==> config.mk <==
export PLATFORM = ihp-sg13g2
export DESIGN_NAME = cam_read
export DESIGN_NICKNAME = d
export VERILOG_FILES = /design/src/rtl/cam_pkg.sv /design/src/rtl/cam_read.sv
export SDC_FILE = /design/constraint.sdc
export NUM_CORES = 1
export LEC_CHECK = 0
export ABC_CLOCK_PERIOD_IN_PS = 1300
export BUFFER_PORTS_ARGS = -buffer_cell sg13g2_buf_2
export CORE_MARGIN = 18
export CORE_UTILIZATION = 35
export DETAILED_ROUTE_END_ITERATION = 16
export PLACE_DENSITY = 0.52
export SYNTH_ARGS = -nofsm -noshare
export SYNTH_HDL_FRONTEND = slang
export SYNTH_SLANG_ARGS = --single-unit
==> constraint.sdc <==
create_clock -name clk -period 1.3 [get_ports clk]
set_input_delay 0.39 -clock clk [delete_from_list [all_inputs] [get_ports clk]]
set_output_delay 0.39 -clock clk [all_outputs]
set_load 0.05 [all_outputs]
==> src/rtl/cam_pkg.sv <==
// Shared constants, FSM state type and pixel conversion for the camera capture path.
package cam_pkg;

    localparam int IMG_W_DEF = 160;
    localparam int IMG_H_DEF = 120;
    localparam int RGB_W     = 12;

    typedef enum logic [2:0] {
        IDLE,
        WAIT_LINE,
        BYTE1,
        BYTE2,
        LINE_END
    } cam_state_t;

    // RGB565 split over two bytes (hi=RRRRRGGG, lo=GGGBBBBB) reduced to RGB444.
    function automatic logic [RGB_W-1:0] rgb565_to_444(input logic [7:0] hi, input logic [7:0] lo);
        return {hi[7:4], hi[2:0], lo[7], lo[4:1]};
    endfunction

endpackage

==> src/rtl/cam_read.sv <==
// Camera byte-stream capture into an RGB444 frame buffer with linear addressing.
// Optional colour-bar source enabled by defining CAM_TEST_PATTERN_EN.
module cam_read
    import cam_pkg::*;
#(
    parameter int IMG_W = IMG_W_DEF,
    parameter int IMG_H = IMG_H_DEF,
    parameter int AW    = 15
) (
    input  logic             clk,
    input  logic             rst,
    input  logic             CAM_vsync,
    input  logic             CAM_href,
    input  logic [7:0]       CAM_px_data,
`ifdef CAM_TEST_PATTERN_EN
    input  logic             test_pat,
`endif
    output logic [AW-1:0]    mem_px_addr,
    output logic [RGB_W-1:0] mem_px_data,
    output logic             px_wr,
    output logic             frame_done,
    output logic             overflow
);

    localparam int CW = $clog2(IMG_W + 1);
    localparam int RW = $clog2(IMG_H + 1);

    cam_state_t       state;
    logic             vsync_p0;
    logic [7:0]       hi_byte;
    logic [CW-1:0]    col;
    logic [RW-1:0]    row;
    logic [AW-1:0]    line_base;
    logic             line_wr;

    logic             vsync_rise;
    logic             vsync_fall;
    logic             in_bounds;
    logic [RGB_W-1:0] px_rgb;

`ifdef CAM_TEST_PATTERN_EN
    function automatic logic [RGB_W-1:0] colour_bar(input logic [CW-1:0] c);
        if (int'(c) < 53)
            return 12'hF00;
        else if (int'(c) < 106)
            return 12'h0F0;
        else
            return 12'h00F;
    endfunction
`endif

    assign vsync_rise = CAM_vsync & ~vsync_p0;
    assign vsync_fall = ~CAM_vsync & vsync_p0;
    assign in_bounds  = (col < CW'(IMG_W)) && (row < RW'(IMG_H));

`ifdef CAM_TEST_PATTERN_EN
    assign px_rgb = test_pat ? colour_bar(col) : rgb565_to_444(hi_byte, CAM_px_data);
`else
    assign px_rgb = rgb565_to_444(hi_byte, CAM_px_data);
`endif

    always_ff @(posedge clk) begin
        if (rst) begin
            state       <= IDLE;
            vsync_p0    <= 1'b0;
            hi_byte     <= '0;
            col         <= '0;
            row         <= '0;
            line_base   <= '0;
            line_wr     <= 1'b0;
            mem_px_addr <= '0;
            mem_px_data <= '0;
            px_wr       <= 1'b0;
            frame_done  <= 1'b0;
            overflow    <= 1'b0;
        end else begin
            vsync_p0   <= CAM_vsync;
            px_wr      <= 1'b0;
            frame_done <= 1'b0;

            // A vsync rise outranks any href activity in the same cycle.
            if (state != IDLE && vsync_rise) begin
                state      <= IDLE;
                frame_done <= 1'b1;
            end else begin
                unique case (state)
                    IDLE: begin
                        if (vsync_fall) begin
                            row       <= '0;
                            col       <= '0;
                            line_base <= '0;
                            line_wr   <= 1'b0;
                            overflow  <= 1'b0;
                            state     <= WAIT_LINE;
                        end
                    end
                    WAIT_LINE: begin
                        if (CAM_href) begin
                            hi_byte <= CAM_px_data;
                            state   <= BYTE2;
                        end
                    end
                    BYTE2: begin
                        if (CAM_href) begin
                            if (in_bounds) begin
                                px_wr       <= 1'b1;
                                mem_px_addr <= line_base + AW'(col);
                                mem_px_data <= px_rgb;
                                line_wr     <= 1'b1;
                            end else begin
                                overflow <= 1'b1;
                            end
                            if (col < CW'(IMG_W))
                                col <= col + 1'b1;
                            state <= BYTE1;
                        end else begin
                            state <= LINE_END;
                        end
                    end
                    BYTE1: begin
                        if (CAM_href) begin
                            hi_byte <= CAM_px_data;
                            state   <= BYTE2;
                        end else begin
                            state <= LINE_END;
                        end
                    end
                    LINE_END: begin
                        col     <= '0;
                        line_wr <= 1'b0;
                        // Empty lines do not consume a row of the buffer.
                        if (line_wr && row < RW'(IMG_H)) begin
                            row       <= row + 1'b1;
                            line_base <= line_base + AW'(IMG_W);
                        end
                        state <= WAIT_LINE;
                    end
                    default: state <= IDLE;
                endcase
            end
        end
    end

endmodule

# Word level (Yosys, flattened, before mapping)
# Cells that the tools add are included.
[totals]
regBits = 73
input_bits = 12
output_inout_bits = 30
elab_cells = 78
[classes]
add_sub_neg = 4
n_lt_le_gt_ge = 2
eq_ne = 11
muxes = 24
n_bitwise = 7
reduce_logical = 18
[op_table]
columns = ["op", "count"]
rows = [
  ["15-bit two-way mux", 2],
  ["15-bit one-hot mux with 2 select lines", 1],
  ["8-bit two-way mux", 3],
  ["8-bit one-hot mux with 3 select lines", 1],
  ["15-bit by 8-bit adder with 15-bit output", 1],
  ["15-bit by 8-bit adder with 15-bit output (second input constant)", 1],
  ["3-bit one-hot mux with 5 select lines", 1],
  ["5-bit AND reduction", 3],
  ["7-bit two-way mux", 2],
  ["2-bit inequality test (second input constant)", 7],
  ["7-bit one-hot mux with 2 select lines", 1],
  ["3-bit two-way mux", 4],
  ["8-bit by 1-bit adder with 8-bit output (second input constant)", 1],
  ["8-bit less-than comparator (second input constant)", 1],
  ["4-bit AND reduction", 2],
  ["7-bit by 1-bit adder with 7-bit output (second input constant)", 1],
  ["7-bit less-than comparator (second input constant)", 1],
  ["1-bit two-way mux", 7],
  ["3-bit by 2-bit == test with 1-bit output (second input constant)", 2],
  ["3-bit nonzero test", 2],
  ["1-bit inverter", 5],
  ["2-bit nonzero test", 2],
  ["2-bit OR reduction", 2],
  ["4-bit OR reduction", 1],
  ["other kinds (9)", 12],
]

# Logic depth before layout (Yosys ltp)
# Gate-level depths: netlist of run 1.
[logic_depth]
depth_word = 5
ltp_mapped = 8
ltp_nobuf = 5

# Least setup slack after synthesis of run 1
# No wires, ideal clock.
[synth_timing]
kind = "input-to-reg"
startpoint = "in CAM_vsync"
endpoint = "reg col[7]"
setup_ns = 0.126
arrival_time_ns = 1.143
t_required_ns = 1.174
slack_ns = 0.032
stages = 6
n_path_buf = 1
cell_sequence = "nor2b_2 o21ai_1 a221oi_1 buf_2 nand4_1 a21oi_1"
[synth_between]
elab_chain_len = 4
word_cells_on_any_way = 7
cone_classes = "eq/ne: 1; bitwise: 4; reduce/logical: 2"
[synth_lines]
columns = ["element", "line", "text"]
rows = [
  ["start, declared", "cam_read.sv:12", "input logic CAM_vsync,"],
  ["1-bit inverter / 1-bit AND (equally long branches)", "cam_read.sv:53, cam_read.sv:52", ""],
  ["1-bit AND / 1-bit logical AND (equally long branches)", "cam_read.sv:53, cam_read.sv:82", ""],
  ["2-bit inequality test (no line) / 1-bit inverter (equally long branches)", "n/a", ""],
  ["5-bit AND reduction (no line) (*)", "n/a", ""],
  ["end signal, assigned", "cam_read.sv:114", "col <= col + 1'b1;"],
  ["end, declared", "cam_read.sv:31", "logic [CW-1:0] col;"],
]
# Every way passes the cells marked *; elsewhere a longest branch is shown, timed or not.
# A chain may end at the register's enable or synchronous reset.

# Final worst setup path of run 1
[layout_timing]
startpoint = "reg col[6]"
endpoint = "reg col[1]"
[layout_between]
elab_chain_len = 3
[layout_lines]
columns = ["element", "line", "text"]
rows = [
  ["8-bit less-than comparator", "cam_read.sv:113", "if (col < CW'(IMG_W))"],
  ["2-bit inequality test (no line)", "n/a", ""],
  ["5-bit AND reduction (no line)", "n/a", ""],
]
# No other way between the ends.

==> results of run 1 <==
[synth_stat cells, types with 9 or more instances]
cell	n	area share [%]
buf_1	13	1.5
dfrbpq_1	67	54
a21o_1	9	1.9
nand4_1	9	1.6
o21ai_1	25	3.7
and2_1	12	1.8
inv_1	19	1.7
nor2_1	20	2.4
a21oi_1	56	8.3
nand2_1	56	6.6
nand3_1	16	2.4
nor3_1	15	2.2
[worst max-delay path, cell delays in order, from the launching register on]
cell,delay [ps]
dfrbpq_1,180
o21ai_1,180
nand3_1,130
a221oi_1,170
buf_4,160
buf_8,90
nand3_1,80
a21oi_1,90
[timing repair]
item                                   in CTS  in global routing
endpoints found under the hold margin       0                  0
pin swaps                                   0                  6
setup endpoints to repair                   1                 45
gates resized for setup                     1                  8
setup buffers                               0                  7
[flip-flops by register name, summed over array words and instances, names as in the netlist]
register,flops
line_base,10
mem_px_data,12
px_wr,1
state,3
mem_px_addr,15
vsync_p0,1
col,8
overflow,1
frame_done,1
row,7
hi_byte,7
line_wr,1
[per-layer routing]
metal	vias to the layer above	global-route usage, %	wire (um)
Metal3	24	9.326	5061
Metal1	1621	-	-
Metal2	1257	13.73	5850
Metal5	-	0	0
Metal4	0	0	121
[area by class of cell]
| class | count | area share (%) |
|---|---|---|
| sequential | 67 | 42.05 |
| multi-input combinational | 266 | 32.47 |
| timing repair buffer | 105 | 12.02 |
| tie | 67 | 6.220 |
| clock buffer | 17 | 5.013 |
| inverter | 19 | 1.323 |
| clock inverter | 13 | 0.9051 |
[where the power goes]
part	internal, mW	switching [mW]	total [mW]
registers	2.80	0.00763	2.81
clock network	0.956	0.610	1.57
logic	0.0565	0.0911	0.148
[final timing paths]
path | startpoint | endpoint | depth (start not counted)
hold / removal | CAM_vsync | vsync_p0 | 2
hold reg to reg | hi_byte[4] | mem_px_data[8] | 2
setup reg to reg | col[6] | col[1] | 7
setup / recovery | col[6] | col[1] | 7
[stage by stage]
stage          util, %  hold slack (ps)
2_1_floorplan        -            273.3
3_3_place_gp     43.01            276.8
3_5_place_dp     43.01            288.3
4_1_cts          45.76            214.1
5_1_grt          46.25            206.2
6_report         46.25            232.7
[cells by family after synthesis]
logic type	synth area share (%)
other	0.1187
AOI/OAI and AO/OA	14.84
xor gates and xnor gates	2.612
DFF	53.70
buffers and inverters	4.898
muxes	2.078
and+or+nand+nor	21.76
==> metrics.yaml, run 1 <==
floorplan:
  rows: 34
  coreArea_um2: 16900
  tapCellCount: 0
  dieWidth_um: 168.2
  fp.dieArea_um2: 28280
  die_h_um: 168.2
  start_util_pct: 36.16
  io_pins: 42
finish:
  layout_commonest_cell: "tiehi"
  finalNonFillerCells: 554
  regArea_um2: 3288
  drive_above_1_share_pct: 14.98
  final_nets: 555
  diodes: 0
  final_cell_mix: "tiehi, dfrbpq_1, nand2_1, a21oi_1, buf_2"
  design_area_um2: 7818
  syn2layout_area_growth_pct: 27.90
  multiInputGateArea_um2: 2538
  num-fill-cells: 1056
placement:
  place_hpwl_um: 8534
  io_buffers: 41
  preCtsSetupSlack_ps: -124.9
  dp_cells: 517
  place_congestion: 0.4653
  dpl_cell_area_um2: 7270
setup_path:
  critPathMaxFanout: 8
  arrival_ps: 1420
  worst_ep_required_time_ps: 1510
  critPathLaunchType: "flop"
  path_class: "reg -> reg"
  rrSetupSlack_ps: 90
  cp-end-kind: "flop"
grt:
  grt_usage_pct: 5.638
  antenna_found_initial: 0
  grt_max_degree: 17
  grt_pass1_wl_um: 18270
  grt_overflow: 0
  grt_pass1_vias: 3113
timing:
  finalMaxSlewViolations: 0
  rsz0062_at_grt: "false"
  hold_viol_final: 0
  fin_skew_ps: 5.236
  setup_viol: 0
  fmaxAchievable_mhz: 826.6
  drv_fanout: 1
  worst_slack_ps: 90.25
  worst_pin_slew_ps: 241.4
  fin_tns_setup_ps: 0
  slew_headroom_pct: 90.37
  post-route-period-util_pct: 93.06
  period_needed_ps: 1210
clocking:
  cts.sinks: 67
  cts_buffer_depth: 2
  htree_levels: 4
  clock_latency_ps: 330
  path_clk_slew_ps: 30
  cts_tree: "built"
  holdBufCountCts: 0
  numCtsBuffers: 17
  cts_root_buf: "buf_4"
routing:
  num_vias: 2902
  via_per_inst: 5.238
  post_drt_wl_per_cell_um: 19.92
  finalWirelength_um: 11030
  drc_errors: 0
  ant_nets: 0
  first_iter_violations: 137
  first_pass_iters: 4
synth:
  synth_cells: 374
  ys.flop_type: "dfrbpq_1"
  ys_ff_latch: 67
  seq_area_frac_synth_pct: 53.70
  yosys_warnings: 1
  synth_area_um2: 6113
  syn_avg_cell_area_um2: 16.34
  synth_cell_types: 29
job:
  max_cap_viol_count: 0
power:
  power.density_nw_per_um2: 578.9
  finalPower_mw: 4.526
  vdd_drop_max_mv: 8.222
  leakage_nw: 593.2
status:
  status: "finished, violations left"
  violations: "max-fanout violations"
min_path:
  worstHoldPathType: "in -> reg"
Note: power is estimated with default switching activity, not from simulation.
==> run 2, diff against run 1 <==
--- a/config.mk
+++ b/config.mk
@@ -6,11 +6,12 @@
 export NUM_CORES = 1
 export LEC_CHECK = 0
 export ABC_CLOCK_PERIOD_IN_PS = 1300
-export BUFFER_PORTS_ARGS = -buffer_cell sg13g2_buf_2
 export CORE_MARGIN = 18
 export CORE_UTILIZATION = 35
 export DETAILED_ROUTE_END_ITERATION = 16
-export PLACE_DENSITY = 0.52
+export DONT_BUFFER_PORTS = 1
+export HOLD_SLACK_MARGIN = 0.02
+export PLACE_DENSITY = 0.49
 export SYNTH_ARGS = -nofsm -noshare
 export SYNTH_HDL_FRONTEND = slang
 export SYNTH_SLANG_ARGS = --single-unit
==> metrics.yaml, run 2 (synthesis results as in run 1) <==
clocking:
  holdBufCountCts: 0  # unchanged
  cts_tree: "built"
  cts_root_buf: "buf_4"
  numCtsBuffers: 17  # unchanged
  cts.sinks: 67  # unchanged
  path_clk_slew_ps: 30  # about the same
  clock_latency_ps: 330  # about the same
  htree_levels: 4  # unchanged
  cts_buffer_depth: 2  # unchanged
grt:
  grt_pass1_vias: 2793  # -10%
  antenna_found_initial: 0  # unchanged
  grt_usage_pct: 5.495  # -0.14 points
  grt_max_degree: 35  # +18
  grt_overflow: 0  # unchanged
  grt_pass1_wl_um: 17510  # -4.1%
setup_path:
  reg2regPathDepth: 9  # +2
  cp-end-kind: "flop"
  reg2reg_from: "col[6]"
  rrSetupSlack_ps: -30  # -120 ps
  worst_ep_required_time_ps: 1510  # about the same
  path_class: "reg -> reg"
  critPathMaxFanout: 5  # -3
  arrival_ps: 1540  # +120 ps
  startpoint: "col[6]"
  critPathLaunchType: "flop"
floorplan:
  fp.dieArea_um2: 28280  # unchanged
  dieWidth_um: 168.2  # unchanged
  tapCellCount: 0  # unchanged
  rows: 34  # unchanged
  coreArea_um2: 16900  # unchanged
  die_h_um: 168.2  # unchanged
  start_util_pct: 36.16  # unchanged
  io_pins: 42  # unchanged
placement:
  dp_cells: 461  # -11%
  dpl_cell_area_um2: 6782  # -6.7%
  io_buffers: 0  # -100%
  place_hpwl_um: 8080  # -5.3%
  place_congestion: 0.4540  # -2.4%
finish:
  multiInputGateArea_um2: 2526  # -0.50%
  syn2layout_area_growth_pct: 19.41
  final_nets: 497  # -10%
  drive_above_1_share_pct: 8.871  # -6.1 points
  regArea_um2: 3286  # about the same
  largestRegisters: "mem_px_addr (15), mem_px_data (12), line_base (10)"
  design_area_um2: 7299  # -6.6%
  final_cell_mix: "tiehi, dfrbpq_1, nand2_1, a21oi_1, inv_1"
  num-fill-cells: 1040  # -1.5%
  finalNonFillerCells: 496  # -10%
  top_register: "mem_px_addr"
  largest_reg_flops: 15  # unchanged
  layout_commonest_cell: "tiehi"
  diodes: 0  # unchanged
timing:
  worst_pin_slew_ps: 278.9  # +37.53 ps
  finalMaxSlewViolations: 0  # unchanged
  slew_headroom_pct: 88.88  # -1.5 points
  rsz0062_at_grt: "true"
  fmaxAchievable_mhz: 752.6  # -9.0%
  drv_fanout: 1  # unchanged
  fin_skew_ps: 6.704  # +1.467 ps
  setup_viol: 1  # +1
  period_needed_ps: 1329  # +119.0 ps
  hold_viol_final: 0  # unchanged
  whs_ps: 109.8  # -122.9 ps
  post-route-period-util_pct: 102.2  # +9.2 points
  worst_slack_ps: -28.74  # -119.0 ps
power:
  vdd_drop_max_mv: 30.57  # +270%
  finalPower_mw: 4.500  # -0.58%
  switchingPower_mw: 0.6997  # -1.3%
  p_int_mw: 3.800  # -0.46%
  leakage_nw: 627.4  # +5.8%
  power.density_nw_per_um2: 616.5  # +6.5%
  p_comb_share_pct: 2.4  # -0.9 points
  swShare_pct: 15.55  # -0.11 points
  power_frac_seq_pct: 62.5  # +0.4 points
  clkPwrFrac_pct: 35.1  # +0.5 points
routing:
  dr_wl_metal3_um: 4911  # -3.0%
  finalWirelength_um: 10760  # -2.5%
  first_iter_violations: 84  # -39%
  num_vias: 2742  # -5.5%
  drc_errors: 0  # unchanged
  wl_metal2_um: 5640  # -3.6%
  ant_nets: 0  # unchanged
  via_per_inst: 5.528  # +5.5%
  metal4_length_um: 186  # +54%
  first_pass_iters: 4  # unchanged
  post_drt_wl_per_cell_um: 21.68  # +8.9%
status:
  violations: "max-fanout violations, negative setup slack"
  status: "finished, violations left"
min_path:
  hold_path_depth: 1  # -1
  worstHoldPathType: "in -> reg"
  hp-start: "rst"
job:
  max_cap_viol_count: 0  # unchanged
==> run 2: timing repair <==
item | CTS | global route
endpoints found under the setup margin | 19 | 42
pin swaps | 2 | 13
gates resized for setup | 1 | 6
setup buffers | 4 | 1
hold endpoints to repair | 0 | 0
==> run 2: layout make-up <==
type / instances / share of cell area (%)
sequential: 67 / 45.02
multi-input combinational: 266 / 34.60
tie: 67 / 6.662
timing repair buffer: 47 / 5.966
clock buffer: 17 / 5.369
inverter: 19 / 1.417
clock inverter: 13 / 0.9694
==> run 2: path summary, 6_finish.rpt <==
check / endpoint
max reg2reg: col[4]
min: vsync_p0
min reg2reg: mem_px_data[8]
max: col[4]
==> run 2: per-stage QoR <==
stage / utilization, % / setup TNS, ps / setup WS [ps]
2_1_floorplan: - / 0 / 31.65
5_1_grt: 43.18 / -808.0 / -134.1
4_1_cts: 43.07 / 0 / 13.16
6_report: 43.18 / -28.74 / -28.74
3_3_place_gp: 40.12 / -260.2 / -63.15
3_5_place_dp: 40.12 / -285.5 / -56.73
==> run 2: metal layers <==
metal   share of wire, %  vias up  global-route usage, %
Metal2                52     1197                  13.61
Metal3                46       34                  8.786
Metal4               1.7        2                 0.1615
Metal5              0.17        -                      0
Metal1                 -     1509                      -
==> run 2: worst max-delay path, stage by stage (launching register included) <==
cell      delay, ps
dfrbpq_1        180
o21ai_1          90
buf_2           100
nand3_1          90
a221oi_1        290
buf_2           180
buf_1            80
buf_1            60
a21o_1           90
a21oi_1          50
==> run 2: power groups by stage <==
| stage | clock, mW | combinational [mW] | sequential, mW |
|---|---|---|---|
| 3_5_place_dp | 0 | 0.104 | 2.84 |
| 5_1_grt | 1.74 | 0.125 | 2.81 |
| 4_1_cts | 1.64 | 0.107 | 2.81 |
| 2_1_floorplan | 0 | 0.0827 | 2.84 |
| 3_3_place_gp | 0 | 0.104 | 2.84 |
| 6_report | 1.58 | 0.110 | 2.81 |
==> run 3, diff against run 2 <==
--- a/config.mk
+++ b/config.mk
@@ -6,12 +6,16 @@
 export NUM_CORES = 1
 export LEC_CHECK = 0
 export ABC_CLOCK_PERIOD_IN_PS = 1300
+export CELL_PAD_IN_SITES_DETAIL_PLACEMENT = 1
+export CELL_PAD_IN_SITES_GLOBAL_PLACEMENT = 1
 export CORE_MARGIN = 18
 export CORE_UTILIZATION = 35
 export DETAILED_ROUTE_END_ITERATION = 16
 export DONT_BUFFER_PORTS = 1
 export HOLD_SLACK_MARGIN = 0.02
-export PLACE_DENSITY = 0.49
+export PLACE_DENSITY = 0.6
+export SETUP_SLACK_MARGIN = 0.02
+export SLEW_MARGIN = 25
 export SYNTH_ARGS = -nofsm -noshare
 export SYNTH_HDL_FRONTEND = slang
 export SYNTH_SLANG_ARGS = --single-unit
==> metrics.yaml, run 3 (synthesis results as in run 1) <==
setup_path:
  cp.depth: 7  # -2
  rr_endpoint: "row[4]"
  path_cells: "or2_1, nor4_1, a22oi_1, buf_4, buf_4, or3_1, a21oi_1"
  critPathTopFamily: "simple AND/OR/NAND/NOR gates"
  arrival_ps: 1470  # -70 ps
  path_class: "reg -> reg"
  critPathMaxFanout: 7  # +2
  reg2reg_from: "state[1]"
  critPathLaunchType: "flop"
  startpoint: "state[1]"
  reg2regPathDepth: 7  # -2
  cpMostUsedCell: "buf_4"
  cp_slowest_cell: "dfrbpq_2"
  rrSetupSlack_ps: 40  # +70 ps
  worst_ep_required_time_ps: 1510  # about the same
  cpPeakStageDelay_ps: 220  # -70 ps
  crit_end: "row[4]"
  crit_buf_inv: 2  # -2
  cp-end-kind: "flop"
timing:
  worst_slack_ps: 36.94  # +65.68 ps
  fin_skew_ps: 4.076  # -2.627 ps
  slew_headroom_pct: 89.52  # +0.64 points
  hold_viol_final: 0  # unchanged
  period_needed_ps: 1263  # -65.68 ps
  fmaxAchievable_mhz: 791.7  # +5.2%
  worst_pin_slew_ps: 262.8  # -16.14 ps
  drv_fanout: 1  # unchanged
  post-route-period-util_pct: 97.16  # -5.1 points
  finalMaxSlewViolations: 0  # unchanged
  rsz0062_at_grt: "true"
  setup_viol: 0  # -1
finish:
  drive_above_1_share_pct: 10.89  # +2.0 points
  diodes: 0  # unchanged
  largest_reg_flops: 15  # unchanged
  top_register: "mem_px_addr"
  syn2layout_area_growth_pct: 22.59
  num-fill-cells: 1189  # +14%
  layout_commonest_cell: "tiehi"
  largestRegisters: "mem_px_addr (15), mem_px_data (12), line_base (10)"
  final_cell_mix: "tiehi, dfrbpq_1, nand2_1, a21oi_1, inv_1"
  final_nets: 506  # +1.8%
clocking:
  holdBufCountCts: 0  # unchanged
  cts_root_buf: "buf_4"
  cts.sinks: 67  # unchanged
  htree_levels: 4  # unchanged
  clock_latency_ps: 330  # about the same
  cts_buffer_depth: 2  # unchanged
  cts_tree: "built"
  path_clk_slew_ps: 40  # about the same
  numCtsBuffers: 17  # unchanged
grt:
  grt_usage_pct: 5.799  # +0.30 points
  grt_pass1_wl_um: 18630  # +6.4%
  antenna_found_initial: 0  # unchanged
  grt_pass1_vias: 2960  # +6.0%
  grt_overflow: 0  # unchanged
  grt_max_degree: 35  # unchanged
floorplan:
  die_h_um: 168.2  # unchanged
  rows: 34  # unchanged
  fp.dieArea_um2: 28280  # unchanged
  start_util_pct: 36.16  # unchanged
  coreArea_um2: 16900  # unchanged
  io_pins: 42  # unchanged
  dieWidth_um: 168.2  # unchanged
  tapCellCount: 0  # unchanged
power:
  vdd_drop_max_mv: 7.160  # -77%
  leakage_nw: 574.0  # -8.5%
  finalPower_mw: 4.504  # about the same
  power.density_nw_per_um2: 601.1  # -2.5%
routing:
  post_drt_wl_per_cell_um: 23.37  # +7.8%
  metal4_length_um: 185  # -0.54%
  wl_metal2_um: 6367  # +13%
  num_vias: 2798  # +2.0%
  dr_wl_metal3_um: 5248  # +6.9%
  first_pass_iters: 4  # unchanged
  via_per_inst: 5.541  # +0.22%
  drc_errors: 0  # unchanged
  ant_nets: 0  # unchanged
  first_iter_violations: 154  # +83%
  finalWirelength_um: 11800  # +9.7%
placement:
  place_hpwl_um: 8536  # +5.7%
  preCtsSetupSlack_ps: -10.19  # +46.54 ps
  io_buffers: 0  # unchanged
  place_congestion: 0.4468  # -1.6%
min_path:
  hp-start: "rst"
  worstHoldPathType: "in -> reg"
status:
  violations: "max-fanout violations"
  status: "finished, violations left"
job:
  max_cap_viol_count: 0  # unchanged
run 3: cell count changes in the layout (fill, tap and decap cells not counted), moves of 2 or more:
cell | previous run | this run
buf_1 | 26 | 29
buf_8 | 18 | 22
dfrbpq_1 | 65 | 63
a21oi_2 | 0 | 2
a21oi_1 | 56 | 54
dfrbpq_2 | 2 | 4
run 3: how the worst min path moves through the flow:
| stage | end | slack (ps) | cells past startpoint |
|---|---|---|---|
| final | line_base[9] | 110 | 1 |
| after global placement | mem_px_data[6] | 270 | 2 |
| after floorplan | mem_px_data[10] | 270 | 2 |
| after global routing | line_base[9] | 90 | 1 |
| after detailed placement | mem_px_data[6] | 280 | 2 |
| after CTS | state[2] | 100 | 1 |
run 3: final cells by class:
cell class                 instances  area, um^2  share of cell area (%)
multi-input combinational        266        2546                   33.97
clock buffer                      17       391.9                   5.230
tie                               67       486.3                   6.489
timing repair buffer              56       606.0                   8.087
clock inverter                    13       70.76                  0.9443
sequential                        67        3290                   43.90
inverter                          19       103.4                   1.380
run 3: what timing repair did:
action	in CTS	in global routing
gates cloned	0	0
endpoints found under the setup margin	23	49
setup buffers	4	13
gates resized for setup	1	19
pin swaps	3	21
run 3: power by group:
part,switching [mW],internal (mW)
logic,0.0742,0.0413
registers,0.00880,2.80
clock network,0.618,0.957
run 3: layer usage:
layer / part of all wire (%) / up-vias / GRT usage [%]
Metal1: - / 1526 / -
Metal2: 54 / 1252 / 14.41
Metal3: 44 / 20 / 9.375
Metal4: 1.6 / 0 / 0
Metal5: 0 / - / 0
run 3: stage by stage:
step	utilization (%)	std cells	setup TNS [ps]	hold slack [ps]	cell area [um^2]
final	44.33	505	0	108.0	7493
after global routing	44.33	505	-2902	85.01	7493
after CTS	43.10	492	0	103.9	7285
after detailed placement	40.18	458	-18.28	280.5	6791
after global placement	40.18	458	-17.43	272.2	6791
after floorplan	-	440	0	273.3	6592
